[src/rtl/rob_queue.sv]
`default_nettype none
// ============================================================================
//  Module   : rob_queue
//  Purpose  : Parametrised reorder buffer. Allocates entries in program order,
//             captures results from CDB_COUNT result buses per cycle, retires
//             the oldest finished entry and flushes all younger state when a
//             taken jump retires.
//  Ports    : clk/reset          clock, synchronous active-high reset
//             alloc_*            dispatch-side allocation handshake + fields
//             cdb_*              per-bus result strobes, tags, data, redirects
//             commit_*           head-entry retire handshake + fields
//             flush/flush_addr   one-cycle redirect pulse + target
//             count              occupied entries
//  Revision : 1.0  initial release
// ============================================================================
module rob_queue #(
  parameter int DEPTH     = 16,
  parameter int XLEN      = 32,
  parameter int ARN_W     = 5,
  parameter int RRN_W     = 6,
  parameter int CDB_COUNT = 2
) (
  input  logic                       clk,
  input  logic                       reset,
  input  logic                       alloc_valid,
  output logic                       alloc_ready,
  input  logic [XLEN-1:0]            alloc_address,
  input  logic [ARN_W-1:0]           alloc_arn,
  input  logic [RRN_W-1:0]           alloc_rrn,
  input  logic                       alloc_ignore,
  input  logic [CDB_COUNT-1:0]       cdb_valid,
  input  logic [CDB_COUNT*RRN_W-1:0] cdb_rrn,
  input  logic [CDB_COUNT*XLEN-1:0]  cdb_data,
  input  logic [CDB_COUNT-1:0]       cdb_jump,
  input  logic [CDB_COUNT*XLEN-1:0]  cdb_jump_address,
  output logic                       commit_valid,
  input  logic                       commit_ready,
  output logic                       commit_write,
  output logic [XLEN-1:0]            commit_data,
  output logic [XLEN-1:0]            commit_address,
  output logic [ARN_W-1:0]           commit_arn,
  output logic [RRN_W-1:0]           commit_rrn,
  output logic                       flush,
  output logic [XLEN-1:0]            flush_address,
  output logic [$clog2(DEPTH):0]     count
);

  localparam int IDX_W = $clog2(DEPTH);
  localparam int PTR_W = IDX_W + 1;
  localparam logic [PTR_W-1:0] PTR_ONE = PTR_W'(1);

  // Pointers carry one extra wrap bit so full and empty are distinguishable.
  logic [PTR_W-1:0] head_q, head_d;
  logic [PTR_W-1:0] tail_q, tail_d;

  logic [DEPTH-1:0] valid_q,    valid_d;
  logic [DEPTH-1:0] finished_q, finished_d;
  logic [DEPTH-1:0] jump_q,     jump_d;
  logic [DEPTH-1:0] ignore_q,   ignore_d;
  logic [XLEN-1:0]  data_q      [DEPTH];
  logic [XLEN-1:0]  data_d      [DEPTH];
  logic [XLEN-1:0]  address_q   [DEPTH];
  logic [XLEN-1:0]  address_d   [DEPTH];
  logic [XLEN-1:0]  jaddr_q     [DEPTH];
  logic [XLEN-1:0]  jaddr_d     [DEPTH];
  logic [ARN_W-1:0] arn_q       [DEPTH];
  logic [ARN_W-1:0] arn_d       [DEPTH];
  logic [RRN_W-1:0] rrn_q       [DEPTH];
  logic [RRN_W-1:0] rrn_d       [DEPTH];

  logic             flush_q, flush_d;
  logic [XLEN-1:0]  flush_address_q, flush_address_d;

  logic [IDX_W-1:0] head_idx;
  logic [IDX_W-1:0] tail_idx;
  logic             empty;
  logic             full;
  logic             do_alloc;
  logic             do_retire;

  assign head_idx  = head_q[IDX_W-1:0];
  assign tail_idx  = tail_q[IDX_W-1:0];
  assign empty     = (head_q == tail_q);
  assign full      = (head_idx == tail_idx) && (head_q[IDX_W] != tail_q[IDX_W]);

  // Handshake signals depend only on registered state (plus reset).
  assign alloc_ready  = !reset && !full && !flush_q;
  assign commit_valid = !reset && !empty && finished_q[head_idx];
  assign do_alloc     = alloc_valid && alloc_ready;
  assign do_retire    = commit_valid && commit_ready;

  assign commit_write   = commit_valid && (arn_q[head_idx] != '0) && !ignore_q[head_idx];
  assign commit_data    = data_q[head_idx];
  assign commit_address = address_q[head_idx];
  assign commit_arn     = arn_q[head_idx];
  assign commit_rrn     = rrn_q[head_idx];
  assign flush          = flush_q;
  assign flush_address  = flush_address_q;
  assign count          = tail_q - head_q;

  always_comb begin
    head_d          = head_q;
    tail_d          = tail_q;
    valid_d         = valid_q;
    finished_d      = finished_q;
    jump_d          = jump_q;
    ignore_d        = ignore_q;
    data_d          = data_q;
    address_d       = address_q;
    jaddr_d         = jaddr_q;
    arn_d           = arn_q;
    rrn_d           = rrn_q;
    flush_d         = 1'b0;
    flush_address_d = flush_address_q;

    // Result capture. Buses are scanned from highest to lowest index so the
    // lowest-indexed matching bus is the last writer and therefore wins.
    for (int i = 0; i < DEPTH; i++) begin
      if (valid_q[i] && !finished_q[i]) begin
        for (int b = CDB_COUNT - 1; b >= 0; b--) begin
          if (cdb_valid[b] && (rrn_q[i] == cdb_rrn[b*RRN_W +: RRN_W])) begin
            finished_d[i] = 1'b1;
            data_d[i]     = cdb_data[b*XLEN +: XLEN];
            jump_d[i]     = cdb_jump[b];
            jaddr_d[i]    = cdb_jump_address[b*XLEN +: XLEN];
          end
        end
      end
    end

    if (do_retire) begin
      valid_d[head_idx] = 1'b0;
      head_d            = head_q + PTR_ONE;
    end

    // The tail slot was invalid last cycle, so it cannot have captured a
    // result above; allocation simply overwrites it.
    if (do_alloc) begin
      valid_d[tail_idx]    = 1'b1;
      finished_d[tail_idx] = alloc_ignore;
      jump_d[tail_idx]     = 1'b0;
      ignore_d[tail_idx]   = alloc_ignore;
      data_d[tail_idx]     = '0;
      address_d[tail_idx]  = alloc_address;
      jaddr_d[tail_idx]    = '0;
      arn_d[tail_idx]      = alloc_arn;
      rrn_d[tail_idx]      = alloc_rrn;
      tail_d               = tail_q + PTR_ONE;
    end

    // A retiring taken jump discards everything younger, including any
    // allocation accepted in the same cycle.
    if (do_retire && jump_q[head_idx]) begin
      valid_d         = '0;
      head_d          = '0;
      tail_d          = '0;
      flush_d         = 1'b1;
      flush_address_d = jaddr_q[head_idx];
    end
  end

  always_ff @(posedge clk) begin
    if (reset) begin
      head_q          <= '0;
      tail_q          <= '0;
      valid_q         <= '0;
      finished_q      <= '0;
      jump_q          <= '0;
      ignore_q        <= '0;
      flush_q         <= 1'b0;
      flush_address_q <= '0;
      for (int i = 0; i < DEPTH; i++) begin
        data_q[i]    <= '0;
        address_q[i] <= '0;
        jaddr_q[i]   <= '0;
        arn_q[i]     <= '0;
        rrn_q[i]     <= '0;
      end
    end else begin
      head_q          <= head_d;
      tail_q          <= tail_d;
      valid_q         <= valid_d;
      finished_q      <= finished_d;
      jump_q          <= jump_d;
      ignore_q        <= ignore_d;
      flush_q         <= flush_d;
      flush_address_q <= flush_address_d;
      data_q          <= data_d;
      address_q       <= address_d;
      jaddr_q         <= jaddr_d;
      arn_q           <= arn_d;
      rrn_q           <= rrn_d;
    end
  end

endmodule
`default_nettype wire
[config.mk]
export PLATFORM = ihp-sg13g2
export DESIGN_NAME = rob_queue
export DESIGN_NICKNAME = d
export VERILOG_FILES = /design/src/rtl/rob_queue.sv
export SDC_FILE = /design/constraint.sdc
export NUM_CORES = 2
export LEC_CHECK = 0
export BUFFER_PORTS_ARGS = -buffer_cell sg13g2_buf_2
export CORE_ASPECT_RATIO = 1.2
export CORE_UTILIZATION = 61
export CTS_CLUSTER_SIZE = 7
export DETAILED_ROUTE_END_ITERATION = 8
export GPL_ROUTABILITY_DRIVEN = 0
export PLACE_DENSITY = 0.84
export SETUP_SLACK_MARGIN = 0.4
export SLEW_MARGIN = 10
export SYNTH_ARGS = -nofsm -noshare
export SYNTH_HDL_FRONTEND = slang
export SYNTH_SLANG_ARGS = --single-unit
[constraint.sdc]
create_clock -name clk -period 2.96 [get_ports clk]
set_input_delay 0.148 -clock clk [delete_from_list [all_inputs] [get_ports clk]]
set_output_delay 0.148 -clock clk [all_outputs]
set_load 0.1 [all_outputs]
==> impl_metrics.yaml <==
status:
  outcome: "finished, violations left"
  violations: "fanout limit"
sta:
  slew_violations: 0
  worst_slack_ps: 466
  period_needed_ps: 2490
  drv_fanout: 1
  finalCritPeriodShare: 0.843
  finalHoldViolations: 0
  fin_skew_ps: 20.7
  hold_ws_ps: 138
  fmax_mhz: 401
  tightest_slew_ps: 794
  rsz0062_at_grt: "yes"
  maxSlewHeadroom: 0.684
  finalSetupTns_ps: 0
  finalSetupViolCount: 0
logic_synthesis:
  synth-seq-cells: 1819
  yosys.area.top_type: "dfrbpq_1"
  synth_top_area_frac: 0.444
  synth_warnings: 1
  synthDistinctLibCells: 35
  seq_area_frac_synth: 0.444
  synth_comb_area_leader: "simple AND/OR/NAND/NOR gates"
  synth_flop_cell: "dfrbpq_1"
  synth_area_mm2: 0.201
  syn_avg_cell_area_um2: 18.8
  synth_compound_area_frac: 0.0364
  synth_cells: 10700
  synthSimpleGateAreaFrac: 0.201
  yosys.area_share.xor_xnor: 0.0152
  synth.top_cells.by_area: "dfrbpq_1 44%, mux4_1 10%, mux2_1 9.7%"
  synthMuxAreaShare: 0.200
setup_path:
  crit_type: "reg -> reg"
  path_common_cell: "buf_1"
  crit_path_top_delay_cell: "buf_1"
  cp_max_fo: 8
  cp-start-kind: "flip-flop"
  endpoint_kind: "flip-flop"
  max_stage_delay_ps: 300
  crit_path_cell_trace: "buf_1, xnor2_1, and4_1, a21o_2, buf_1, buf_1, nor4_2, buf_2, buf_1, nand2_1, a21oi_1"
  worstPathRequired_ps: 3260
  arrival_ps: 2800
cts:
  cts_buffer_depth: 4
  cts-root-buf: "buf_16"
  clkSlewWorstSetupHoldPaths_ps: 20
  clock-sinks: 1819
  cts_tree: "done"
  numCtsBuffers: 341
  cts_htree_levels: 6
  clkLatencyLatePin_ps: 460
cells_and_area:
  area_growth_pct: 15.3
  nets: 13900
  utilization: 0.709
  drive_gt1_frac: 0.109
  finalInstanceArea_mm2: 0.231
place:
  place_area_mm2: 0.211
  dp_hpwl_um: 395000
  port-buffer-count: 307
  pre_cts_ws_ps: 204
run:
  drv_cap: 0
global_routing:
  grt_start_max_net_pins: 17
  antenna_found_initial: 12
  grt_pass1_vias: 91700
  overflow: 0
  grt_pass1_wl_um: 791000
  grt_usage: 0.185
power_and_ir_drop:
  leakagePower_nw: 7680
  ir_drop_uv: 10000
  powerDensity_mw_per_mm2: 268
routing:
  vias_per_cell: 7.07
  drtIter0Drc: 10300
  avgRoutedWirePerCell_um: 40.3
  drc: 0
  firstDrtPassIters: 6
  drt.antenna.violating_nets: 0
  vias: 97200
  wl_um: 553000
floorplanning:
  rows: 165
  die_width_um: 558
  die_h_um: 663
  n_tap_cell: 0
  num_io_pins: 308
  die-area_mm2: 0.370
  core-area_mm2: 0.326
  initial_core_util: 0.615
min_path:
  hp-class: "in -> reg"
-- state kept, by name, summed over array words and instances (netlist names) --
name and cells:
head_q 5, data_q 512, flush 1, jump_q 16
flush_address 32, finished_q 16, arn_q 80, address_q 512
valid_q 16, jaddr_q 512, ignore_q 16, tail_q 5
rrn_q 96
-- power by group --
part / switching [W] / internal [W]
Clock: 0.00850 / 0.0173
Sequential: 0.0000277 / 0.0334
Combinational: 0.00175 / 0.000960
-- path summary, 6_finish.rpt --
path | startpoint | slack (ps) | end | depth (start not counted)
setup reg to reg | head_q[2] | 470 | rrn_q[88] | 11
hold / removal | cdb_jump_address[14] | 140 | jaddr_q[78] | 4
setup / recovery | head_q[2] | 470 | rrn_q[88] | 11
hold reg to reg | address_q[472] | 290 | address_q[472] | 2
-- stage by stage --
stage	std cells	total power, W
floorplan	12500	0.0356
global placement	13100	0.0359
detailed placement	13100	0.0360
CTS	13700	0.0614
global route	13700	0.0628
finish	13700	0.0620
-- cells in the final DEF (no fill, tap or decap), drive strengths merged --
cell type,n
buf,2451
nor2,2115
tiehi,1819
dfrbpq,1819
nand2,1438
nor3,1103
mux2,1072
a21oi,726
mux4,544
dlygate4sd3,202
xnor2,109
xor2,101
nor2b,43
and4,33
a22oi,28
inv,23
and2,21
o21ai,19
or3,17
a221oi,15
nand3,11
nand4,9
nand2b,7
nor4,6
antennanp,2
and3,2
nand3b,2
a21o,1
-- critical path, delay by kind of cell, from the launching register on --
kind	cells	cell delay (ps)
AOI/OAI and AO/OA	2	340
buffers and inverters	5	1130
and+or+nand+nor	3	520
xor gates and xnor gates	1	160
DFF	1	200
-- final cells by class --
type / count / area (µm²)
Clock buffer: 353 / 16000
Tie cell: 1819 / 13200
Clock inverter: 1 / 5.44
Antenna cell: 2 / 10.9
Fill cell: 12800 / 94700
Inverter: 22 / 122
Sequential cell: 1819 / 89100
Timing Repair Buffer: 2300 / 22000
Multi-Input combinational cell: 7422 / 90800
-- synth_stat cells (all sizes together) (6+ instances only) --
| master | instances |
|---|---|
| xnor2 | 109 |
| nor3 | 1103 |
| o21ai | 19 |
| nand2 | 1438 |
| a221oi | 15 |
| inv | 22 |
| and4 | 33 |
| or3 | 17 |
| mux2 | 1072 |
| nand4 | 9 |
| nor2b | 43 |
| mux4 | 544 |
| a21oi | 726 |
| and2 | 21 |
| xor2 | 101 |
| nand3 | 11 |
| nor2 | 2115 |
| nand2b | 7 |
| dfrbpq | 1819 |
| nor4 | 6 |
| a22oi | 28 |
| buf | 1418 |
-- repair_timing --
item | CTS | global route
gates cloned | 0 | 0
pin swaps | 1 | 7
setup buffers | 10 | 31
hold buffers | 202 | 0
gates resized for setup | 134 | 70
setup endpoints to repair | 146 | 332
endpoints found under the hold margin | 623 | 0
-- routing by layer --
metal | track usage | vias up | wire length (µm)
Metal1 | - | 42500 | -
Metal2 | 0.460 | 46500 | 258000
Metal3 | 0.254 | 7961 | 211000
Metal4 | 0.0479 | 265 | 81400
Metal5 | 0.000484 | - | 2720
-- cell families (layout without fill, tap and decap cells) --
kind of cell | Yosys count | after routing
buffers and inverters | 1440 | 2676
xor gates and xnor gates | 210 | 210
AOI/OAI and AO/OA | 789 | 789
and+or+nand+nor | 4807 | 4807
other | 1 | 1821
DFF | 1819 | 1819
muxes | 1616 | 1616
Note: power is estimated with default switching activity, not from simulation.
